**config.mk**
```make
export PLATFORM = asap7
export DESIGN_NAME = instruction_fetch_unit
export DESIGN_NICKNAME = d
export VERILOG_FILES = /design/src/rtl/instruction_fetch_unit.sv
export SDC_FILE = /design/constraint.sdc
export NUM_CORES = 1
export LEC_CHECK = 0
export BUFFER_PORTS_ARGS = -buffer_cell BUFx2_ASAP7_75t_R
export CORE_UTILIZATION = 45
export CORNER = TC
export CTS_CLUSTER_SIZE = 24
export DETAILED_ROUTE_END_ITERATION = 12
export PLACE_DENSITY = 0.74
export SETUP_SLACK_MARGIN = 2.0
export SYNTH_ARGS = -nofsm -noshare
export SYNTH_HDL_FRONTEND = slang
export SYNTH_SLANG_ARGS = --single-unit
```
**constraint.sdc**
```tcl
# times in ps, capacitances in fF
create_clock -name Clock_i -period 360 [get_ports Clock_i]
set_input_delay 18 -clock Clock_i [delete_from_list [all_inputs] [get_ports Clock_i]]
set_output_delay 18 -clock Clock_i [all_outputs]
set_load 2 [all_outputs]
```
**src/rtl/instruction_fetch_unit.sv**
```systemverilog
// Fetch stage: PC register driving the instruction ROM address, plus the IF/ID pipeline register.
// Optional performance counters are enabled with FETCH_PERF_CNT_EN.
module instruction_fetch_unit #(
   parameter logic [31:0] RESET_PC = 32'h0000_0000
) (
   input  logic        Clock_i,
   input  logic        Reset_i,
   input  logic        Stall_i,
   input  logic        Flush_i,
   input  logic        BranchTaken_i,
   input  logic [31:0] BranchTarget_i,
   input  logic        Jump_i,
   input  logic [25:0] JumpIndex_i,
   input  logic [31:0] InstructionIn_i,
   output logic [31:0] Address_o,
   output logic [31:0] InstructionOut_o,
   output logic [31:0] PcOut_o,
   output logic [31:0] PcPlus4Out_o,
   output logic        Valid_o
`ifdef FETCH_PERF_CNT_EN
   ,
   output logic [31:0] FetchCount_o,
   output logic [31:0] StallCount_o
`endif
);

   logic [31:0] pc_q, pc_d;
   logic [31:0] pc_plus4;
   logic [31:0] jump_target;
   logic [31:0] instr_q, instr_d;
   logic [31:0] pc_out_q, pc_out_d;
   logic [31:0] pc_plus4_out_q, pc_plus4_out_d;
   logic        valid_q, valid_d;
   logic        redirect;
   logic        kill;
   logic        load;

   assign pc_plus4    = pc_q + 32'd4;
   // Jump region comes from the PC+4 of the jump itself, which now sits in IF/ID.
   assign jump_target = {pc_plus4_out_q[31:28], JumpIndex_i, 2'b00};
   assign redirect    = BranchTaken_i | Jump_i;
   assign kill        = Flush_i | redirect;
   assign load        = !kill && !Stall_i;

   always_comb begin
      pc_d = pc_plus4;
      if (BranchTaken_i)
         pc_d = BranchTarget_i & 32'hFFFF_FFFC;
      else if (Jump_i)
         pc_d = jump_target;
      else if (Stall_i)
         pc_d = pc_q;
   end

   always_comb begin
      instr_d        = instr_q;
      pc_out_d       = pc_out_q;
      pc_plus4_out_d = pc_plus4_out_q;
      valid_d        = valid_q;
      if (kill) begin
         instr_d        = 32'h0;
         pc_out_d       = pc_q;
         pc_plus4_out_d = pc_plus4;
         valid_d        = 1'b0;
      end else if (!Stall_i) begin
         instr_d        = InstructionIn_i;
         pc_out_d       = pc_q;
         pc_plus4_out_d = pc_plus4;
         valid_d        = 1'b1;
      end
   end

   always_ff @(posedge Clock_i or posedge Reset_i) begin
      if (Reset_i) begin
         pc_q           <= RESET_PC;
         instr_q        <= 32'h0;
         pc_out_q       <= 32'h0;
         pc_plus4_out_q <= 32'h0;
         valid_q        <= 1'b0;
      end else begin
         pc_q           <= pc_d;
         instr_q        <= instr_d;
         pc_out_q       <= pc_out_d;
         pc_plus4_out_q <= pc_plus4_out_d;
         valid_q        <= valid_d;
      end
   end

   assign Address_o        = pc_q;
   assign InstructionOut_o = instr_q;
   assign PcOut_o          = pc_out_q;
   assign PcPlus4Out_o     = pc_plus4_out_q;
   assign Valid_o          = valid_q;

`ifdef FETCH_PERF_CNT_EN
   logic [31:0] fetch_cnt_q, stall_cnt_q;

   always_ff @(posedge Clock_i or posedge Reset_i) begin
      if (Reset_i) begin
         fetch_cnt_q <= 32'h0;
         stall_cnt_q <= 32'h0;
      end else begin
         if (load)
            fetch_cnt_q <= fetch_cnt_q + 32'd1;
         if (Stall_i && !redirect)
            stall_cnt_q <= stall_cnt_q + 32'd1;
      end
   end

   assign FetchCount_o = fetch_cnt_q;
   assign StallCount_o = stall_cnt_q;
`endif

endmodule

```
## After elaboration in Yosys (flattened, before gate mapping)

Cells that the tools add are included.

- Flip-flop bits (word level): 129
- Output and inout bits: 129

- Add/sub/neg operators: 1
- Equal/unequal tests: 2
- Multiplexer cells: 10
- Bitwise gates (word level): 2

Operator list:

| cell | count |
|---|---|
| 2-to-1 mux 32 bit | 8 |
| adder 32 x 3 -> 32 bit (second input constant) | 1 |
| inequality test 3 x 1 -> 1 bit (second input constant) | 1 |
| 2-to-1 mux 1 bit | 2 |
| inequality test 2 x 1 -> 1 bit (second input constant) | 1 |
| OR 1 bit | 2 |

## Logic depth before layout (Yosys ltp)

Gate-level depths: netlist (run 1).

- Word-level depth: 4
- Mapped depth: 8
- Depth with buffers taken out: 5

## Worst setup path after synthesis (run 1)

Ideal clock, no wire load.

- Path kind: reg-to-reg
- Start: register pc_q[16], in the netlist Address_o[16]
- End: register pc_q[31], in the netlist Address_o[31]
- Arrival time: 303.9 ps
- Data required time: 332.0 ps
- Path slack: 28.1 ps
- Stages on the path, launching flop included: 7
- Buffers on the path: 1
- Period minus slack after synthesis: 331.9 ps
- Cells stage by stage: DFFASRHQNx1 OR5x1 BUFx3 OR5x1 OR4x1 AO21x1 AOI22x1

- Word-level cells in the longest chain between the ends: 4

RTL lines:

| item | RTL line | text |
|---|---|---|
| from (decl) | 27 | `logic [31:0] pc_q, pc_d;` |
| from (signal assigned) | 81 | `pc_q <= pc_d;` |
| adder 32 x 3 -> 32 bit | 38 | `assign pc_plus4 = pc_q + 32'd4;` |
| 2-to-1 mux 32 bit | 51 | `else if (Stall_i)` |
| 2-to-1 mux 32 bit | 49 | `else if (Jump_i)` |
| 2-to-1 mux 32 bit | 47 | `if (BranchTaken_i)` |

Every way passes these cells. The select of a mux whose other input is x is not followed.
A chain may end at the register's enable or synchronous reset.

## Worst setup path in the final report (run 1)

- Start: register pc_q[12], in the netlist Address_o[12]
- End: register pc_q[16], in the netlist Address_o[16]

Same word-level chain as after synthesis.

==> impl_metrics.yaml, run 1 <==
drt:
  wl_m3_um: 1247
  drt-m2-wl_um: 892
  drc_errors: 0
  drt_wl_total_um: 2664
  drt_first_pass_iters: 4
  drt_iter0_markers: 168
  ant_nets: 0
  avgViaCountPerCell: 6.442
  vias: 8909
  wl_per_cell_um: 1.926
  wl_m4_um: 404
pwr:
  p_int_uw: 791.6
  leakage_nw: 103.6
  p_comb_share_pct: 29.2
  pwr-share-seq_pct: 32.9
  switching_share_pct: 31.52
  powerDensity_nw_per_um2: 8140
  switchingPower_uw: 364.4
  ir_worst_vdd_v: 0.003328
  p_clk_share_pct: 37.9
job:
  drv_cap: 0
cells_and_area:
  nFillCells: 1125
  area_growth_pct: 40.48
  multiInputGateArea_um2: 44.06
  fin_util_pct: 63.94
  regArea_um2: 46.63
  antennaDiodeCount: 0
  post_route_cells_drive_above_1_share_pct: 49.18
  final_area_um2: 142.0
  nets: 1357
sta:
  hold_slack_ps: 5.121
  layout_setup_ws_ps: 18.95
  setup_viol: 0
  slew_violations: 0
  finalSetupTns_ps: 0
  fin_crit_ps: 341.0
  slew_headroom_pct: 38.51
  period_share_pct: 94.74
  finalHoldViolCount: 0
  fmax_mhz: 2932
  fin_skew_ps: 4.649
  rsz0062_at_grt: "no"
  worst_slew_pin_slew_ps: 196.8
cts:
  clockBufferDepth: 2
  cts_made_buffers: 17
  cts_tree: "built"
  clkSinkCount: 123
  htree_levels: 4
  root_buffer: "BUFx4"
  cts.clk_slew.worst_paths_ps: 16
  clock_latency_ps: 82
  post_cts.repair.setup_buffers: 0
setup_path:
  critical_path_class: "reg -> reg"
  arrival_ps: 416
  cp-start-kind: "flip-flop"
  crit_fanout: 15
  path_cells: "OR4x1 > OR3x2 > BUFx3 > OR3x1 > AND3x1 > OA222x2 > BUFx2"
  cp.required_ps: 435
  max_stage_delay_ps: 70
  slowest_stage: "DFFASRHQNx1"
  worst_setup_path_end_kind: "flip-flop"
logic_synthesis:
  yosys.area_share.simple_pct: 18.34
  synth-seq-cells: 123
  synth_flop_cell: "DFFASRHQNx1"
  syn_inst: 753
  netlist_area_um2: 101.1
  synth_xor_xnor_area_share_pct: 3.591
  synth-seq-area-share_pct: 46.12
  synthAdderAreaFrac_pct: 0
  yosys_warnings: 1
  synth.avg_cell_area_um2: 0.1343
  synth_compound_area_share_pct: 21.65
  synth_comb_area_leader: "compound AO/OA/AOI/OAI gates"
  synthArstFlopShare_pct: 100.0
  synth_cell_types: 35
floorplan:
  initial_core_util_pct: 45.51
  dieArea_um2: 288.6
  row_count: 55
  die_h_um: 16.99
  ioPinCount: 225
  fp.dieW_um: 16.99
  core_area_um2: 222.1
place:
  placed_cell_area_um2: 124.8
  dp_slack_ps: 32.53
  gp_congestion: 0.5794
  numPortBuffers: 216
  hpwl_um: 1876
global_routing:
  grt_pass1_vias: 8269
  overflow: 0
  grt_max_degree: 57
  grt_first_pass_wirelength_um: 4121
  grt_usage_pct: 11.30
outcome:
  status: "completed"
worst_hold_path:
  hp-class: "in -> reg"
-- repair_timing --
| item | CTS | global route |
|---|---|---|
| endpoints found under the hold margin | 116 | 6 |
| hold buffers | 163 | 2 |
| resized for setup | 0 | 0 |
-- cell type report --
type                       count  share of cell area (%)
clock buffer                  23                   3.172
clock inverter                 8                  0.4722
inverter                     134                   4.147
multi-input combinational    436                   31.02
sequential                   123                   32.83
tap                          110                   2.258
tie                          129                   3.973
timing repair buffer         420                   22.12
-- critical path, delay by kind of cell (launching register included) --
| family | cells | cell delay (ps) |
|---|---|---|
| buffers and inverters | 2 | 61 |
| and+or+nand+nor | 4 | 169 |
| DFF | 1 | 70 |
| AOI/OAI and AO/OA | 1 | 29 |
-- cells in the mapped netlist, types with 2 or more instances --
| cell type | instances | share of area [%] |
|---|---|---|
| INVx1 | 134 | 5.8 |
| DFFASRHQNx1 | 123 | 46 |
| AO21x1 | 85 | 7.4 |
| AND2x2 | 77 | 6.7 |
| BUFx2 | 52 | 3.7 |
| OA21x2 | 50 | 5.0 |
| NAND2x1 | 43 | 3.7 |
| NOR2x1 | 24 | 2.1 |
| OR3x1 | 20 | 1.7 |
| OR2x2 | 15 | 1.3 |
| AOI21x1 | 14 | 1.6 |
| OAI21x1 | 14 | 1.6 |
| XNOR2x2 | 14 | 2.2 |
| OR4x1 | 13 | 1.3 |
| AO32x1 | 11 | 1.3 |
| AO221x1 | 9 | 1.3 |
| OA211x2 | 9 | 1.0 |
| XNOR2x1 | 7 | 1.2 |
| OR5x1 | 6 | 0.69 |
| AND3x1 | 5 | 0.43 |
| AOI22x1 | 5 | 0.72 |
| OA22x2 | 4 | 0.58 |
| BUFx3 | 3 | 0.26 |
| OA222x2 | 3 | 0.52 |
| BUFx6f | 2 | 0.29 |
| OAI22x1 | 2 | 0.29 |
-- cell usage in the layout, fill, tap and decap left out, types with 5 or more instances in the layout --
| cell type | instances |
|---|---|
| AND2x2 | 77 |
| AND3x1 | 5 |
| AO21x1 | 85 |
| AO221x1 | 9 |
| AO32x1 | 11 |
| AOI21x1 | 14 |
| AOI22x1 | 5 |
| BUFx10 | 19 |
| BUFx2 | 381 |
| BUFx3 | 35 |
| DFFASRHQNx1 | 123 |
| INVx1 | 133 |
| NAND2x1 | 43 |
| NOR2x1 | 24 |
| OA211x2 | 9 |
| OA21x2 | 50 |
| OAI21x1 | 14 |
| OR2x2 | 15 |
| OR3x1 | 20 |
| OR4x1 | 13 |
| OR5x1 | 6 |
| TIEHIx1 | 123 |
| TIELOx1 | 6 |
| XNOR2x1 | 7 |
| XNOR2x2 | 14 |
-- layer usage --
layer	vias to the layer above	share of wire (%)	global-route usage [%]
M1	3301	-	-
M2	4704	33	25.32
M5	2	4.4	3.376
M6	0	0.075	0
M4	139	15	5.239
M7	-	0	0
M3	763	47	21.84
-- final timing paths --
check | startpoint | slack (ps) | cells after the start | to
worst max-delay path | Address_o[12]$_DFFE_PP0P_ | 19 | 7 | Address_o[16]$_DFFE_PP0P_
worst min-delay path | InstructionIn_i[16] | 5 | 5 | InstructionOut_o[16]$_DFFE_PP0P_
worst max register to register | Address_o[12]$_DFFE_PP0P_ | 19 | 7 | Address_o[16]$_DFFE_PP0P_
worst min register to register | PcOut_o[2]$_DFFE_PP0P_ | 59 | 1 | PcOut_o[2]$_DFFE_PP0P_
max in group asynchronous | Reset_i | 224 | 6 | PcPlus4Out_o[17]$_DFFE_PP0P_
min in group asynchronous | Reset_i | 15 | 5 | PcPlus4Out_o[19]$_DFFE_PP0P_
-- metrics by stage --
stage | instances | total power [mW]
after floorplan | 880 | 0.5925
after global placement | 1187 | 0.6847
after detailed placement | 1187 | 0.6872
after CTS | 1381 | 1.159
after global routing | 1383 | 1.193
final | 1383 | 1.156
-- power by group through the flow --
stage                     Combinational (mW)  Sequential [mW]  Clock, mW
after detailed placement               0.300            0.387          0
after global routing                   0.354            0.382      0.457
after CTS                              0.336            0.380      0.442
after global placement                 0.299            0.386          0
after floorplan                        0.204            0.388          0
final                                  0.337            0.380      0.438
-- logic make-up after synthesis --
kind of cell | Yosys count
AND/OR/NAND/NOR | 206
buffers and inverters | 192
other | 2
flip-flops | 123
AO/OA/AOI/OAI | 208
XOR/XNOR | 22
-- flip-flops by register name, summed over array words and instances (netlist names) --
name              flops
InstructionOut_o     32
Valid_o               1
PcPlus4Out_o         30
PcOut_o              30
Address_o            30
No activity file was read; power rests on OpenSTA's default activity.
==> run 2, diff against run 1 <==
Settings changed: CTS_BUF_LIST set to BUFx8_ASAP7_75t_R, HOLD_SLACK_MARGIN set to 10.0.
==> run 2 against run 1 <==
Clock skew down 0.65 ps; die area did not move; power fell by 7.6%; core utilization fell by 1.9 points; worst setup slack improved by 12 ps; largest power group is now sequential cells.
==> impl_metrics.yaml, run 2 (same netlist as run 1, synthesis figures left out) <==
outcome:
  status: "completed"
setup_path:
  crit_fanout: 8
  crit_top_cell: "OR5x1"
  worst_setup_path_end_kind: "flip-flop"
  slowest_stage: "DFFASRHQNx1"
  cp-start-kind: "flip-flop"
  reg2reg_depth: 7
  max_stage_delay_ps: 59
  critical_path_class: "reg -> reg"
  cp.required_ps: 403
  path_cells: "OR5x1 > BUFx3 > OR5x1 > XNOR2x2 > OA21x2 > OA222x2 > BUFx2"
  arrival_ps: 372
cts:
  root_buffer: "BUFx8"
  post_cts.repair.setup_buffers: 0
  cts_tree: "built"
  htree_levels: 4
  cts_made_buffers: 17
  clockBufferDepth: 2
  cts.clk_slew.worst_paths_ps: 16
  cts_resized: 0
  clock_latency_ps: 62
  clkSinkCount: 123
drt:
  drt_iter0_markers: 219
  vias: 8678
  drt_first_pass_iters: 4
  drt_wl_total_um: 2605
  drc_errors: 0
  avgViaCountPerCell: 6.491
  ant_nets: 0
  wl_per_cell_um: 1.948
worst_hold_path:
  hp-class: "in -> reg"
  whs_path_depth: 4
sta:
  fmax_mhz: 3042
  slew_violations: 0
  fin_crit_ps: 328.7
  finalSetupTns_ps: 0
  worst_slew_pin_slew_ps: 204.3
  slew_headroom_pct: 36.15
  finalHoldViolCount: 0
  period_share_pct: 91.31
  fin_skew_ps: 3.997
  hold_slack_ps: 12.95
  rsz0062_at_grt: "no"
  setup_viol: 0
floorplan:
  die_h_um: 16.99
  ioPinCount: 225
  row_count: 55
  initial_core_util_pct: 45.51
  core_area_um2: 222.1
  fp.dieW_um: 16.99
  dieArea_um2: 288.6
cells_and_area:
  nets: 1311
  layout_common_cells: "335 x BUFx2, 133 x INVx1, 123 x DFFASRHQNx1, 123 x TIEHIx1, 85 x AO21x1"
  post_route_cells_drive_above_1_share_pct: 47.27
  nFillCells: 1158
  antennaDiodeCount: 0
  largest_reg_flops: 32
  layout_commonest_cell: "BUFx2"
  area_growth_pct: 36.34
global_routing:
  grt_pass1_vias: 8027
  grt_usage_pct: 10.99
  overflow: 0
  grt_first_pass_wirelength_um: 3995
  grt_max_degree: 57
place:
  numPortBuffers: 216
  hpwl_um: 1876
  gp_congestion: 0.5794
pwr:
  ir_worst_vdd_v: 0.002380
  powerDensity_nw_per_um2: 7750
  leakage_nw: 98.60
job:
  drv_cap: 0
==> run 2: changes by cell type in the layout (fill, tap and decap cells not counted) <==
cell / previous run / this run
BUFx10: 19 / 0
BUFx2: 381 / 335
BUFx4: 1 / 0
BUFx8: 3 / 20
INVx2: 0 / 3
==> run 2: routing by layer <==
layer  wire [um]  global-route usage [%]
M2           885                   24.69
M3          1200                   21.06
M4           401                   4.977
M5           118                   3.533
M6             0                       0
M7             0                       0
==> run 2: final cells by class <==
cell class	count	area, um^2	share of cell area [%]
Clock inverter	11	0.8456	0.6135
Tap cell	110	3.208	2.327
Sequential cell	123	46.63	33.83
Tie cell	129	5.642	4.094
Inverter	134	5.890	4.273
Clock buffer	20	3.499	2.539
Timing Repair Buffer	374	28.07	20.36
Multi-Input combinational cell	436	44.06	31.97
==> run 2: metrics by stage <==
| stage | utilization (%) | instance area [um^2] | setup slack [ps] | std cells | total power, mW |
|---|---|---|---|---|---|
| 2_1_floorplan | - | 106.7 | 11.63 | 880 | 0.5925 |
| 3_3_place_gp | 56.19 | 124.8 | 35.33 | 1187 | 0.6847 |
| 3_5_place_dp | 56.19 | 124.8 | 32.53 | 1187 | 0.6872 |
| 4_1_cts | 62.05 | 137.8 | 30.54 | 1337 | 1.073 |
| 5_1_grt | 62.05 | 137.8 | 22.38 | 1337 | 1.104 |
| 6_report | 62.05 | 137.8 | 31.29 | 1337 | 1.068 |
==> run 2: where the power goes <==
group          leakage (nW)  total (mW)  internal (mW)  switching [mW]
registers              20.7       0.380          0.357          0.0235
logic                  72.2       0.325          0.160           0.165
clock network          5.70       0.363          0.199           0.165
total                  98.6        1.07          0.716           0.353
==> run 2: critical path: cells and delay by family (launching register included) <==
family / cells / cell delay, ps
AOI/OAI and AO/OA: 2 / 55
xor gates and xnor gates: 1 / 36
buffers and inverters: 2 / 47
DFF: 1 / 59
and+or+nand+nor: 2 / 113
==> run 2: worst paths after layout <==
check                                    startpoint                      endpoint  slack, ps
max                        Address_o[6]$_DFFE_PP0P_     Address_o[12]$_DFFE_PP0P_         31
min                              BranchTarget_i[21]     Address_o[21]$_DFFE_PP0P_         13
max reg2reg                Address_o[6]$_DFFE_PP0P_     Address_o[12]$_DFFE_PP0P_         31
min reg2reg                  PcOut_o[2]$_DFFE_PP0P_        PcOut_o[2]$_DFFE_PP0P_         59
max in group asynchronous                   Reset_i  PcPlus4Out_o[17]$_DFFE_PP0P_        221
min in group asynchronous                   Reset_i  PcPlus4Out_o[19]$_DFFE_PP0P_         15
==> run 2: what timing repair did <==
item	4_1_cts	5_1_grt
hold endpoints to repair	115	0
hold buffers	119	0
endpoints found under the setup margin	0	0
==> run 3, diff against run 2 <==
Settings changed: BUFFER_PORTS_ARGS -buffer_cell BUFx2_ASAP7_75t_R to -buffer_cell BUFx4_ASAP7_75t_R.
==> run 3 against run 2 <==
Wire length decreased by 1.9%; power grew 2.4%; core utilization rose by 1.1 points; critical endpoint is now Address_o[31]$_DFFE_PP0P_; die area unchanged; final cell count shrank 3.7%; largest cell class unchanged.
==> impl_metrics.yaml, run 3 (same netlist as run 1, synthesis figures left out) <==
pwr:
  powerDensity_nw_per_um2: 7801
  p_comb_share_pct: 32.0
  leakage_nw: 106.3
  p_int_uw: 743.7
  switchingPower_uw: 349.9
  pwr-share-seq_pct: 34.7
  switching_share_pct: 31.99
  ir_worst_vdd_v: 0.002973
  p_clk_share_pct: 33.3
cells_and_area:
  nFillCells: 1225
  post_route_cells_drive_above_1_share_pct: 44.94
  multiInputGateArea_um2: 44.06
  regArea_um2: 46.63
  largest_reg_flops: 32
  antennaDiodeCount: 0
  layout_common_cells: "216 x BUFx4, 134 x INVx1, 123 x DFFASRHQNx1, 123 x TIEHIx1, 85 x AO21x1"
  layout_commonest_cell: "BUFx4"
  nets: 1260
  final_area_um2: 140.2
  area_growth_pct: 38.68
global_routing:
  overflow: 0
  grt_max_degree: 77
  grt_use_m2_pct: 24.82
  grt.busiest_layer: "M2"
  gr-usage-m3_pct: 20.56
  grt_pass1_vias: 7732
  grt_first_pass_wirelength_um: 3967
  grt_usage_pct: 10.83
  grt_util_m4_pct: 4.812
setup_path:
  slowest_stage: "OR5x1"
  reg2reg_from: "Address_o[17]$_DFFE_PP0P_"
  critical_path_class: "reg -> reg"
  max_stage_delay_ps: 79
  cp.required_ps: 403
  reg2reg_depth: 5
  path_cells: "OR5x1 > OR5x1 > OR4x1 > AO21x1 > AOI22x1"
  startpoint: "Address_o[17]$_DFFE_PP0P_"
  cpLargestDelayFamily: "simple AND/OR/NAND/NOR gates"
  cp-start-kind: "flip-flop"
  crit_cells: 5
  crit_fanout: 9
  worst_setup_path_end_kind: "flip-flop"
  crit_top_cell: "OR5x1"
  rr_endpoint: "Address_o[31]$_DFFE_PP0P_"
  cp-endpoint: "Address_o[31]$_DFFE_PP0P_"
  critPathBufInv: 0
  rrSetupSlack_ps: 25
  arrival_ps: 379
cts:
  cts_made_buffers: 17
  cts_resized: 0
  cts.clk_slew.worst_paths_ps: 15
  root_buffer: "BUFx8"
  clockBufferDepth: 2
  cts_tree: "built"
  htree_levels: 4
  clkSinkCount: 123
  clock_latency_ps: 61
sta:
  setup_viol: 0
  rsz0062_at_grt: "no"
  slew_violations: 0
  fmax_mhz: 2984
  worst_slew_pin_slew_ps: 200.9
  fin_crit_ps: 335.1
  finalHoldViolCount: 0
  fin_skew_ps: 3.747
  slew_headroom_pct: 37.21
  period_share_pct: 93.10
  finalSetupTns_ps: 0
drt:
  ant_nets: 0
  drt_first_pass_iters: 4
  avgViaCountPerCell: 6.465
  drt_wl_total_um: 2555
  wl_per_cell_um: 1.985
  drc_errors: 0
  vias: 8320
  drt_iter0_markers: 192
place:
  hpwl_um: 1873
  numPortBuffers: 216
  placed_cell_area_um2: 130.2
  gp_congestion: 0.5713
floorplan:
  fp.dieW_um: 16.99
  ioPinCount: 225
  die_h_um: 16.99
  row_count: 55
  initial_core_util_pct: 45.51
  core_area_um2: 222.1
  dieArea_um2: 288.6
worst_hold_path:
  hp-class: "in -> reg"
  hold_start: "JumpIndex_i[23]"
job:
  drv_cap: 0
outcome:
  status: "completed"
-- run 3: through the flow --
| stage | std cells | utilization (%) | total power [mW] | setup slack, ps | hold slack (ps) |
|---|---|---|---|---|---|
| CTS | 1285 | 63.05 | 1.099 | 26.10 | 10.22 |
| finish | 1287 | 63.12 | 1.094 | 24.86 | 11.83 |
| floorplan | 880 | - | 0.5925 | 11.63 | 25.32 |
| global placement | 1178 | 58.62 | 0.7191 | 22.38 | 51.70 |
| detailed placement | 1178 | 58.62 | 0.7212 | 19.86 | 52.02 |
| global route | 1287 | 63.12 | 1.130 | 16.79 | 10.69 |
-- run 3: area by class of cell --
class / count / area share (%)
clock buffers: 20 / 2.496
multi-input cells: 436 / 31.43
clock inverters: 12 / 0.6240
repair buffers: 323 / 21.68
inverters: 134 / 4.201
flip-flops and latches: 123 / 33.26
tie cells: 129 / 4.025
well taps: 110 / 2.288
-- run 3: worst min-delay path by stage --
stage | end | cells after the start
after floorplan | Address_o[3]$_DFFE_PP0P_ | 2
after global placement | Address_o[4]$_DFFE_PP0P_ | 3
after detailed placement | Address_o[4]$_DFFE_PP0P_ | 3
after CTS | Address_o[25]$_DFFE_PP0P_ | 4
after global routing | Address_o[25]$_DFFE_PP0P_ | 4
final | Address_o[25]$_DFFE_PP0P_ | 4
-- run 3: what timing repair did --
action / CTS / global route
setup buffers: 0 / 0
setup endpoints to repair: 0 / 0
hold buffers: 75 / 2
hold endpoints to repair: 105 / 5
-- run 3: power by group through the flow --
stage | Sequential, mW | Combinational, mW | Clock, mW
2_1_floorplan | 0.388 | 0.204 | 0
3_3_place_gp | 0.386 | 0.333 | 0
3_5_place_dp | 0.387 | 0.335 | 0
4_1_cts | 0.380 | 0.351 | 0.368
5_1_grt | 0.382 | 0.366 | 0.381
6_report | 0.380 | 0.350 | 0.364
-- run 3: worst min-delay path, cell delays in order --
cell	delay [ps]
BUFx4	22
INVx1	9
AO221x1	27
AOI22x1	10
-- run 3: per-layer routing --
layer	wire length, um	up-vias
M7	0	-
M6	0	0
M5	116	4
M4	352	131
M3	1184	646
M2	900	4430
M1	-	3109
